$ cat config.mk
export PLATFORM = asap7
export DESIGN_NAME = bus_cycle_seq
export DESIGN_NICKNAME = d
export VERILOG_FILES = /design/src/rtl/bus_cycle_seq_pkg.sv /design/src/rtl/bus_ws_timer.sv /design/src/rtl/bus_cycle_seq.sv
export SDC_FILE = /design/constraint.sdc
export NUM_CORES = 1
export LEC_CHECK = 0
export ABC_AREA = 1
export BUFFER_PORTS_ARGS = -buffer_cell BUFx3_ASAP7_75t_R
export CAP_MARGIN = 40
export CORE_UTILIZATION = 54
export CORNER = WC
export DETAILED_ROUTE_END_ITERATION = 6
export PLACE_DENSITY = 0.78
export SLEW_MARGIN = 20
export SYNTH_ARGS = -nofsm -noshare
export SYNTH_HDL_FRONTEND = slang
export SYNTH_SLANG_ARGS = --single-unit
export TNS_END_PERCENT = 10
$ cat constraint.sdc
# times in ps, capacitances in fF
create_clock -name clk -period 370 [get_ports clk]
set_input_delay 37 -clock clk [delete_from_list [all_inputs] [get_ports clk]]
set_output_delay 37 -clock clk [all_outputs]
set_load 1 [all_outputs]
$ cat src/rtl/bus_cycle_seq_pkg.sv
// Shared definitions for the bus transaction sequencer: state codes, default
// timing parameters and small decode helpers. BUS_TIMEOUT_EN widens the timer.
package bus_cycle_seq_pkg;

  typedef enum logic [2:0] {
    ST_IDLE   = 3'd0,
    ST_ADDR   = 3'd1,
    ST_STROBE = 3'd2,
    ST_WAIT   = 3'd3,
    ST_HOLD   = 3'd4
  } state_t;

  localparam int DEF_MIN_WS  = 1;
  localparam int DEF_TIMEOUT = 255;

`ifdef BUS_TIMEOUT_EN
  localparam int TIMER_W = 8;
`else
  localparam int TIMER_W = 4;
`endif

  function automatic logic params_ok(input int min_ws, input int timeout);
    return (min_ws >= 1) && (min_ws <= 15) && (timeout >= 1) && (timeout <= 255);
  endfunction

  // Address strobe covers every cycle of a transaction after IDLE.
  function automatic logic addr_phase(input state_t s);
    return (s != ST_IDLE);
  endfunction

  // Data strobe is only low while the data phase is open (STROBE or WAIT).
  function automatic logic data_phase(input state_t s);
    return (s == ST_STROBE) || (s == ST_WAIT);
  endfunction

endpackage

$ cat src/rtl/bus_ws_timer.sv
// Loadable down-counter for strobe/wait cycle counts.
// zero is high on the terminal cycle of a loaded count (count value 0).
module bus_ws_timer #(
  parameter int WIDTH = 8
) (
  input  logic             clk,
  input  logic             nreset,
  input  logic             load,
  input  logic [WIDTH-1:0] value,
  output logic             zero
);

  logic [WIDTH-1:0] count;

  always_ff @(posedge clk or negedge nreset) begin
    if (!nreset) begin
      count <= '0;
    end else if (load) begin
      count <= value;
    end else if (count != '0) begin
      count <= count - 1'b1;
    end
  end

  assign zero = (count == '0);

endmodule

$ cat src/rtl/bus_cycle_seq.sv
// Bus transaction sequencer: one-cycle start -> nmem/nio address phase, nr/nw
// data phase with wait states, done pulse. BUS_TIMEOUT_EN adds a WAIT timeout with berr.
module bus_cycle_seq
  import bus_cycle_seq_pkg::*;
#(
  parameter int MIN_WS  = DEF_MIN_WS,
  parameter int TIMEOUT = DEF_TIMEOUT
) (
  input  logic clk,
  input  logic nreset,
  input  logic start,
  input  logic io,
  input  logic write,
  input  logic nwaitext,
  output logic nmem,
  output logic nio,
  output logic nr,
  output logic nw,
  output logic busy,
  output logic done,
  output logic berr
);

  if (!params_ok(MIN_WS, TIMEOUT)) begin : g_param_err
    $error("bus_cycle_seq: MIN_WS must be 1..15 and TIMEOUT 1..255");
  end

  state_t state, state_next;
  logic   io_lat, io_next;
  logic   write_lat, write_next;

  logic               timer_load;
  logic [TIMER_W-1:0] timer_val;
  logic               timer_zero;

`ifdef BUS_TIMEOUT_EN
  logic timeout_hit;
`endif

  bus_ws_timer #(
    .WIDTH(TIMER_W)
  ) u_timer (
    .clk    (clk),
    .nreset (nreset),
    .load   (timer_load),
    .value  (timer_val),
    .zero   (timer_zero)
  );

  always_comb begin
    state_next = state;
    io_next    = io_lat;
    write_next = write_lat;
    timer_load = 1'b0;
    timer_val  = TIMER_W'(MIN_WS - 1);
`ifdef BUS_TIMEOUT_EN
    timeout_hit = 1'b0;
`endif
    case (state)
      ST_IDLE: begin
        if (start) begin
          state_next = ST_ADDR;
          io_next    = io;
          write_next = write;
        end
      end
      ST_ADDR: begin
        state_next = ST_STROBE;
        timer_load = 1'b1;
        timer_val  = TIMER_W'(MIN_WS - 1);
      end
      ST_STROBE: begin
        if (timer_zero) begin
          if (nwaitext) begin
            state_next = ST_HOLD;
          end else begin
            state_next = ST_WAIT;
`ifdef BUS_TIMEOUT_EN
            timer_load = 1'b1;
            timer_val  = TIMER_W'(TIMEOUT - 1);
`endif
          end
        end
      end
      ST_WAIT: begin
        if (nwaitext) begin
          state_next = ST_HOLD;
`ifdef BUS_TIMEOUT_EN
        end else if (timer_zero) begin
          // Device never released the bus: close the cycle and flag it.
          state_next  = ST_HOLD;
          timeout_hit = 1'b1;
`endif
        end
      end
      ST_HOLD: begin
        state_next = ST_IDLE;
      end
      default: begin
        state_next = ST_IDLE;
      end
    endcase
  end

  always_ff @(posedge clk or negedge nreset) begin
    if (!nreset) begin
      state     <= ST_IDLE;
      io_lat    <= 1'b0;
      write_lat <= 1'b0;
    end else begin
      state     <= state_next;
      io_lat    <= io_next;
      write_lat <= write_next;
    end
  end

  // Outputs are decoded from the next state so they leave the flops glitch-free
  // in the same cycle the state register takes that value.
  always_ff @(posedge clk or negedge nreset) begin
    if (!nreset) begin
      nmem <= 1'b1;
      nio  <= 1'b1;
      nr   <= 1'b1;
      nw   <= 1'b1;
      busy <= 1'b0;
      done <= 1'b0;
    end else begin
      nmem <= !(addr_phase(state_next) && !io_next);
      nio  <= !(addr_phase(state_next) && io_next);
      nr   <= !(data_phase(state_next) && !write_next);
      nw   <= !(data_phase(state_next) && write_next);
      busy <= (state_next != ST_IDLE);
      done <= (state_next == ST_HOLD);
    end
  end

`ifdef BUS_TIMEOUT_EN
  always_ff @(posedge clk or negedge nreset) begin
    if (!nreset) begin
      berr <= 1'b0;
    end else begin
      berr <= timeout_hit;
    end
  end
`else
  assign berr = 1'b0;
`endif

endmodule

==> results.sh, run 1 <==
export IMPL_track_usage=0.0498
export IMPL_m3_usage=0.100
export IMPL_clk_pin_slew_ps=39
export IMPL_rows=16
export IMPL_tightest_slew_ps=99.0
export IMPL_drtIter0Drc=2
export IMPL_wl_per_cell_microns=1.08
export IMPL_maxCapViolCount=0
export IMPL_synth_xor_area_frac=0.0150
export IMPL_diodes=0
export IMPL_period_minus_slack_ps=341
export IMPL_dp_hpwl_microns=122
export IMPL_setup_viol_count_final=0
export IMPL_syn_avg_cell_area_sq_um=0.142
export IMPL_io_buffers=11
export IMPL_place_congestion=0.510
export IMPL_via_per_inst=4.72
export IMPL_critPathBufInv=1
export IMPL_tns_ps=0
export IMPL_swShare=0.393
export IMPL_synth_top_area_share=0.497
export IMPL_synth_fa_ha_area_frac=0
export IMPL_grt_start_max_net_pins=15
export IMPL_netlist_top_cells_area="DFFASRHQNx1 (50%), NAND2x2 (6.8%), NAND2x1 (6.5%)"
export IMPL_ys_seq_area_frac=0.497
export IMPL_final_common_cell="INVx1"
export IMPL_critPathLaunchType="register"
export IMPL_cpPeakStageDelay_ps=118
export IMPL_max_slew_margin=0.691
export IMPL_cts_root_buffer="BUFx2"
export IMPL_die_width_microns=6.45
export IMPL_fin_crit_sh=0.921
export IMPL_die_area_sq_um=41.6
export IMPL_crit_type="reg2reg"
export IMPL_synth_compound_area_frac=0.102
export IMPL_cp_slowest_cell="DFFASRHQNx1"
export IMPL_cts_buffers=3
export IMPL_worstReg2RegEnd="nmem"
export IMPL_netlist_instances=75
export IMPL_final_cell_mix="INVx1 (15), DFFASRHQNx1 (14), TIEHIx1 (14)"
export IMPL_synth_comb_area_leader="simple AND/OR/NAND/NOR gates"
export IMPL_min_path_cells=3
export IMPL_yosys_area_share_simple=0.271
export IMPL_min_to="io_lat"
export IMPL_grt_pass1_wl_microns=262
export IMPL_synth_ff_latch_count=14
export IMPL_core_area_sq_um=18.9
export IMPL_hold_viol=0
export IMPL_busiest_layer="M2"
export IMPL_use_m4=0.0172
export IMPL_power_density_mw_per_mm2=10800
export IMPL_comb_power_share=0.477
export IMPL_holdWs_ps=4.69
export IMPL_cp_depth=7
export IMPL_yosys_area_top_type="DFFASRHQNx1"
export IMPL_drc_errors=0
export IMPL_drive_above_1_share=0.356
export IMPL_crit_chain="NAND2x2 -> NOR2x2 -> INVx2 -> NAND2x1 -> NAND2x2 -> NAND2x1 -> OAI21x1"
export IMPL_reg2reg_from="u_timer.count[0]"
export IMPL_max_freq_ghz=2.93
export IMPL_nNetsFinal=111
export IMPL_gr_usage_m2=0.103
export IMPL_clk_latency_ps=61
export IMPL_io_pins=13
export IMPL_hold_start="io"
export IMPL_cts_tree="done"
export IMPL_reg2reg_slack_ps=29
export IMPL_ys_types=21
export IMPL_p_int_uw=88.9
export IMPL_yosys_warnings=1
export IMPL_switchingPower_uw=57.6
export IMPL_vias=642
export IMPL_p_leak_uw=0.122
export IMPL_antenna_left=0
export IMPL_wl_microns=147
export IMPL_cts_sinks=14
export IMPL_status="finished, final reports clean"
export IMPL_rsz0062_at_grt="no"
export IMPL_p_seq_frac=0.357
export IMPL_clock_skew_ps=4.95
export IMPL_die_h_microns=6.45
export IMPL_overflow=0
export IMPL_firstDrtPassIters=2
export IMPL_hold_path_class="in2reg"
export IMPL_cp_end_kind="register"
export IMPL_peakVddDrop_mv=3.13
export IMPL_cp_required_ps=401
export IMPL_synth_area_sq_um=10.7
export IMPL_r2r_cells=7
export IMPL_worstPathMaxFanout=4
export IMPL_clockBufferDepth=2
export IMPL_htreeDepth=1
export IMPL_critPathTopFamily="simple AND/OR/NAND/NOR gates"
export IMPL_worstPathArrival_ps=372
export IMPL_area_growth_syn_to_layout_pct=27.4
export IMPL_maxSlewViolCount=0
export IMPL_clkPwrFrac=0.166
export IMPL_grt_pass1_vias=635
export IMPL_initial_core_util=0.566
[what timing repair did]
| action | 4_1_cts | 5_1_grt |
|---|---|---|
| gates resized for setup | 0 | 0 |
| hold buffers | 2 | 0 |
| endpoints found under the hold margin | 14 | 0 |
| setup buffers | 0 | 0 |
[power by group through the flow]
stage               logic (uW)  registers (uW)  clock network (uW)
floorplan                 52.6            53.8                   0
global placement          69.1            53.1                   0
detailed placement        69.7            53.3                   0
CTS                       70.7            52.3                24.7
global route              74.0            52.9                26.0
finish                    69.9            52.3                24.4
[cell type report]
| cell class | count | area [sq um] |
|---|---|---|
| clock buffer | 4 | 0.394 |
| fill | 97 | 5.28 |
| inverter | 20 | 0.991 |
| multi-input combinational | 37 | 4.16 |
| sequential | 14 | 5.31 |
| tap | 32 | 0.933 |
| tie | 15 | 0.656 |
| timing repair buffer | 14 | 1.18 |
[synthesized netlist by cell type]
library cell,n
NOR2x1,4
BUFx2,2
OA21x2,1
INVx4,1
NOR2x2,3
INVx2,3
TIEHIx1,1
NAND2x1,8
AND3x1,3
AOI211x1,1
DFFASRHQNx1,14
NAND2x2,5
TIELOx1,1
OR2x2,3
AOI21x1,3
INVx3,1
OAI21x1,3
OA211x2,1
XOR2x2,1
INVx1,15
NAND3x1,1
[routing by layer]
| layer | wire length [microns] | part of all wire |
|---|---|---|
| M5 | 8 | 0.054 |
| M6 | 0 | 0 |
| M3 | 75 | 0.51 |
| M4 | 11 | 0.075 |
| M7 | 0 | 0 |
| M2 | 51 | 0.35 |
[registers in the layout, summed over array words and instances, names as in the netlist]
name           count
state              2
u_timer.count      4
done               1
nw                 1
nr                 1
nmem               1
io_lat             1
nio                1
write_lat          1
busy               1
[how the worst max path moves through the flow]
stage	endpoint	slack (ps)	from
floorplan	nio	46	u_timer.count[0]
global placement	nmem	42	u_timer.count[0]
detailed placement	nmem	34	u_timer.count[0]
CTS	nmem	28	u_timer.count[0]
global route	nmem	19	u_timer.count[0]
finish	nmem	29	u_timer.count[0]
[kinds of logic (layout without fill, tap and decap cells)]
kind of cell | after synthesis | in the layout
AO/OA/AOI/OAI | 9 | 9
flip-flops | 14 | 14
AND/OR/NAND/NOR | 27 | 27
XOR/XNOR | 1 | 1
buffers and inverters | 22 | 38
other | 2 | 15
[per-stage QoR]
| step | total power, uW | cells | utilization | cell area [sq um] | setup WS (ps) |
|---|---|---|---|---|---|
| global route | 153 | 136 | 0.721 | 13.6 | 19.3 |
| global placement | 122 | 130 | 0.692 | 13.1 | 42.2 |
| finish | 147 | 136 | 0.721 | 13.6 | 29.1 |
| detailed placement | 123 | 130 | 0.692 | 13.1 | 34.0 |
| CTS | 148 | 136 | 0.721 | 13.6 | 27.9 |
| floorplan | 106 | 88 | - | 11.3 | 46.4 |
[worst min-delay path: stages]
cell and delay [ps]:
BUFx3 21, INVx1 12, OAI21x1 20
(Power assumes the default switching activity.)
==> run 2, diff against run 1 <==
==> constraint.sdc (replaced) <==
# times in ps, capacitances in fF
create_clock -name clk -period 370 [get_ports clk]
set_input_delay 74 -clock clk [delete_from_list [all_inputs] [get_ports clk]]
set_output_delay 74 -clock clk [all_outputs]
set_load 1 [all_outputs]
==> results.sh, run 2 (synthesized netlist as in run 1, its figures left out) <==
export IMPL_wl_per_cell_microns=1.10
export IMPL_critPathLaunchType="register"
export IMPL_largest_reg_flops=4
export IMPL_largest_register="u_timer.count"
export IMPL_final_cell_mix="INVx1 (15), DFFASRHQNx1 (14), TIEHIx1 (14)"
export IMPL_place_congestion=0.510
export IMPL_top_regs="u_timer.count: 4 flops, state: 2 flops"
export IMPL_initial_core_util=0.566
export IMPL_rows=16
export IMPL_status="finished, final reports clean"
export IMPL_holdWs_ps=5.84
export IMPL_max_slew_margin=0.729
export IMPL_p_leak_uw=0.120
export IMPL_cts_root_buffer="BUFx2"
export IMPL_cts_resized=0
export IMPL_cp_startpoint="u_timer.count[0]"
export IMPL_clock_skew_ps=4.44
export IMPL_wl_microns=147
export IMPL_max_freq_ghz=2.94
export IMPL_rsz0062_at_grt="no"
export IMPL_nFillCells=99
export IMPL_cp_required_ps=401
export IMPL_die_area_sq_um=41.6
export IMPL_maxCapViolCount=0
export IMPL_via_per_inst=4.84
export IMPL_dp_slack_ps=34.0
export IMPL_fin_crit_sh=0.920
export IMPL_drtIter0Drc=7
export IMPL_setup_viol_count_final=0
export IMPL_die_width_microns=6.45
export IMPL_die_h_microns=6.45
export IMPL_placed_cells_incl_taps=130
export IMPL_multi_input_area_sq_um=4.16
export IMPL_diodes=0
export IMPL_io_buffers=11
export IMPL_drt_m2_wl_microns=52
export IMPL_r2r_cells=7
export IMPL_track_usage=0.0493
export IMPL_nNetsFinal=109
export IMPL_final_common_cell="INVx1"
export IMPL_reg2reg_slack_ps=29
export IMPL_dp_hpwl_microns=122
export IMPL_worstPathArrival_ps=372
export IMPL_grt_pass1_vias=631
export IMPL_period_minus_slack_ps=341
export IMPL_tightest_slew_ps=86.6
export IMPL_fin_area_sq_um=13.5
export IMPL_postCtsHoldBufs=0
export IMPL_finalNonFillerCells=134
export IMPL_clk_pin_slew_ps=39
export IMPL_worstReg2RegEnd="nmem"
export IMPL_power_density_mw_per_mm2=10900
export IMPL_reg2reg_from="u_timer.count[0]"
export IMPL_io_pins=13
export IMPL_tns_ps=0
export IMPL_cts_tree="done"
export IMPL_firstDrtPassIters=2
export IMPL_cts_buffers=3
export IMPL_crit_type="reg2reg"
export IMPL_drc_errors=0
export IMPL_maxSlewViolCount=0
export IMPL_layout_setup_ws_ps=29.5
export IMPL_core_area_sq_um=18.9
export IMPL_place_area_sq_um=13.1
export IMPL_hold_path_class="in2async"
export IMPL_cp_end_kind="register"
export IMPL_clk_latency_ps=61
export IMPL_peakVddDrop_mv=3.10
export IMPL_drive_above_1_share=0.343
export IMPL_overflow=0
export IMPL_antenna_left=0
export IMPL_cts_sinks=14
export IMPL_seqCellArea_sq_um=5.31
export IMPL_htreeDepth=1
export IMPL_route_m4_wl_microns=11
export IMPL_grt_start_max_net_pins=15
export IMPL_area_growth_syn_to_layout_pct=26.1
export IMPL_hold_viol=0
export IMPL_grt_pass1_wl_microns=260
export IMPL_crit_path_end="nmem"
export IMPL_worstPathMaxFanout=4
export IMPL_post_cts_setup_buffers=0
export IMPL_clockBufferDepth=2
export IMPL_wl_m3_microns=76
export IMPL_vias=649
run 2: critical path, stage by stage, from the launching register on:
cell and delay, ps:
DFFASRHQNx1 118, NAND2x2 41, NOR2x2 32, INVx2 22, NAND2x1 22, NAND2x2 27
NAND2x1 24, OAI21x1 23
run 2: area by class of cell:
cell class | instances | share of cell area
clock buffers | 4 | 0.0292
repair buffers | 12 | 0.0768
inverters | 20 | 0.0736
tie cells | 15 | 0.0487
flip-flops and latches | 14 | 0.394
multi-input cells | 37 | 0.308
well taps | 32 | 0.0693
run 2: layer usage:
metal	vias to the layer above	track usage	part of all wire
M7	-	0	0
M6	0	0	0
M5	0	0.0238	0.054
M4	11	0.0172	0.075
M3	29	0.0988	0.52
M2	355	0.102	0.35
M1	254	-	-
run 2: stage by stage:
step                power (uW)  utilization
finish                     147        0.713
global route               153        0.713
CTS                        147        0.713
detailed placement         123        0.692
global placement           122        0.692
floorplan                  106            -
run 2: worst min-delay path by stage:
stage | startpoint | end | slack [ps] | depth (start not counted)
after floorplan | nreset | nio | 31 | 0
final | nreset | busy | 6 | 1
after global placement | nreset | write_lat | 80 | 1
after CTS | nreset | state[1] | 5 | 1
after global routing | nreset | busy | 2 | 1
after detailed placement | nreset | write_lat | 80 | 1
run 2: power breakdown:
group	switching, uW	internal (uW)
Sequential	6.28	45.9
Clock	11.0	13.6
Combinational	40.7	29.2
==> run 3, diff against run 2 <==
Settings changed: CORE_UTILIZATION 54 to 56, CTS_BUF_LIST set to BUFx2_ASAP7_75t_R BUFx4_ASAP7_75t_R BUFx8_ASAP7_75t_R, PLACE_DENSITY 0.78 to unset, PLACE_DENSITY_LB_ADDON set to 0.2.
==> results.sh, run 3 (synthesized netlist as in run 1, its figures left out) <==
export IMPL_initial_core_util=0.611
export IMPL_max_slew_margin=0.710
export IMPL_hold_path_class="in2async"
export IMPL_maxCapViolCount=0
export IMPL_worstReg2RegEnd="nio"
export IMPL_largest_register="u_timer.count"
export IMPL_fin_area_sq_um=13.2
export IMPL_post_cts_setup_buffers=0
export IMPL_worstPathMaxFanout=4
export IMPL_worstPathArrival_ps=367
export IMPL_p_leak_uw=0.117
export IMPL_hold_viol=0
export IMPL_clk_latency_ps=60
export IMPL_wl_per_cell_microns=1.03
export IMPL_maxSlewViolCount=0
export IMPL_reg2reg_from="u_timer.count[0]"
export IMPL_power_density_mw_per_mm2=10400
export IMPL_via_per_inst=4.64
export IMPL_grt_pass1_vias=612
export IMPL_place_area_sq_um=13.0
export IMPL_max_freq_ghz=2.98
export IMPL_wl_microns=135
export IMPL_rsz0062_at_grt="no"
export IMPL_largest_reg_flops=4
export IMPL_area_growth_syn_to_layout_pct=23.9
export IMPL_crit_type="reg2reg"
export IMPL_setup_viol_count_final=0
export IMPL_cpPeakStageDelay_ps=115
export IMPL_placed_cells_incl_taps=128
export IMPL_drive_above_1_share=0.337
export IMPL_postCtsHoldBufs=0
export IMPL_firstDrtPassIters=2
export IMPL_cp_startpoint="u_timer.count[0]"
export IMPL_diodes=0
export IMPL_holdWs_ps=8.43
export IMPL_cts_buffers=3
export IMPL_die_area_sq_um=40.6
export IMPL_tightest_slew_ps=92.8
export IMPL_core_area_sq_um=17.5
export IMPL_overflow=0
export IMPL_r2r_cells=7
export IMPL_dp_hpwl_microns=121
export IMPL_vias=608
export IMPL_cts_tree="done"
export IMPL_reg2reg_slack_ps=34
export IMPL_cts_resized=0
export IMPL_top_regs="u_timer.count: 4 flops, state: 2 flops"
export IMPL_period_minus_slack_ps=336
export IMPL_fin_crit_sh=0.908
export IMPL_tns_ps=0
export IMPL_finalNonFillerCells=131
export IMPL_cp_end_kind="register"
export IMPL_die_h_microns=6.37
export IMPL_drtIter0Drc=18
export IMPL_io_pins=13
export IMPL_cp_slowest_cell="DFFASRHQNx1"
export IMPL_drc_errors=0
export IMPL_io_buffers=11
export IMPL_cp_required_ps=401
export IMPL_htreeDepth=1
export IMPL_die_width_microns=6.37
export IMPL_clockBufferDepth=2
export IMPL_cts_root_buffer="BUFx2"
export IMPL_cts_sinks=14
export IMPL_track_usage=0.0477
export IMPL_final_common_cell="INVx1"
export IMPL_crit_chain="NAND2x2 -> NOR2x2 -> INVx2 -> NAND2x1 -> NAND2x2 -> NAND2x1 -> OAI21x1"
export IMPL_peakVddDrop_mv=3.44
export IMPL_critPathLaunchType="register"
export IMPL_final_cell_mix="INVx1 (15), DFFASRHQNx1 (14), TIEHIx1 (14)"
export IMPL_place_congestion=0.494
export IMPL_rows=15
export IMPL_clk_pin_slew_ps=34
export IMPL_grt_pass1_wl_microns=243
export IMPL_grt_start_max_net_pins=15
export IMPL_antenna_left=0
export IMPL_status="finished, final reports clean"
export IMPL_nNetsFinal=109
export IMPL_clock_skew_ps=3.89
[run 3: cell count changes in the layout (fill, tap and decap cells not counted)]
cell,previous run,this run
BUFx8,1,0
[run 3: worst max-delay path, delay by kind of cell (launching register included)]
kind            cells  cell delay (ps)
simple gates        5              146
flops               1              115
compound gates      1               21
buf+inv             1               22
[run 3: cell type report]
class	instances	area [sq um]
flip-flops and latches	14	5.31
fillers	98	4.26
multi-input cells	37	4.16
repair buffers	12	1.04
inverters	20	0.991
well taps	30	0.875
tie cells	15	0.656
clock buffers	3	0.219
[run 3: worst max path at each step]
stage                to  slack (ps)
global placement    nio          42
detailed placement  nio          36
global route        nio          22
floorplan           nio          46
CTS                 nio          32
finish              nio          34
[run 3: power by group]
group          internal (uW)  total [uW]  switching (uW)
clock                   6.51        16.3            9.76
sequential              46.0        52.3            6.19
combinational           29.2        68.9            39.7
total                   81.7         137            55.7
[run 3: through the flow]
stage	utilization	setup slack, ps	power, uW
after detailed placement	0.744	36.1	123
after CTS	0.757	32.3	138
after global routing	0.757	21.5	144
after global placement	0.744	42.3	121
after floorplan	-	46.4	106
final	0.757	34.1	137
[run 3: per-layer routing]
layer	vias up	GRT usage	routed length, microns
M7	-	0	0
M6	0	0	0
M5	0	0.0219	4
M4	6	0.0296	17
M3	35	0.0807	63
M2	314	0.106	50
M1	253	-	-
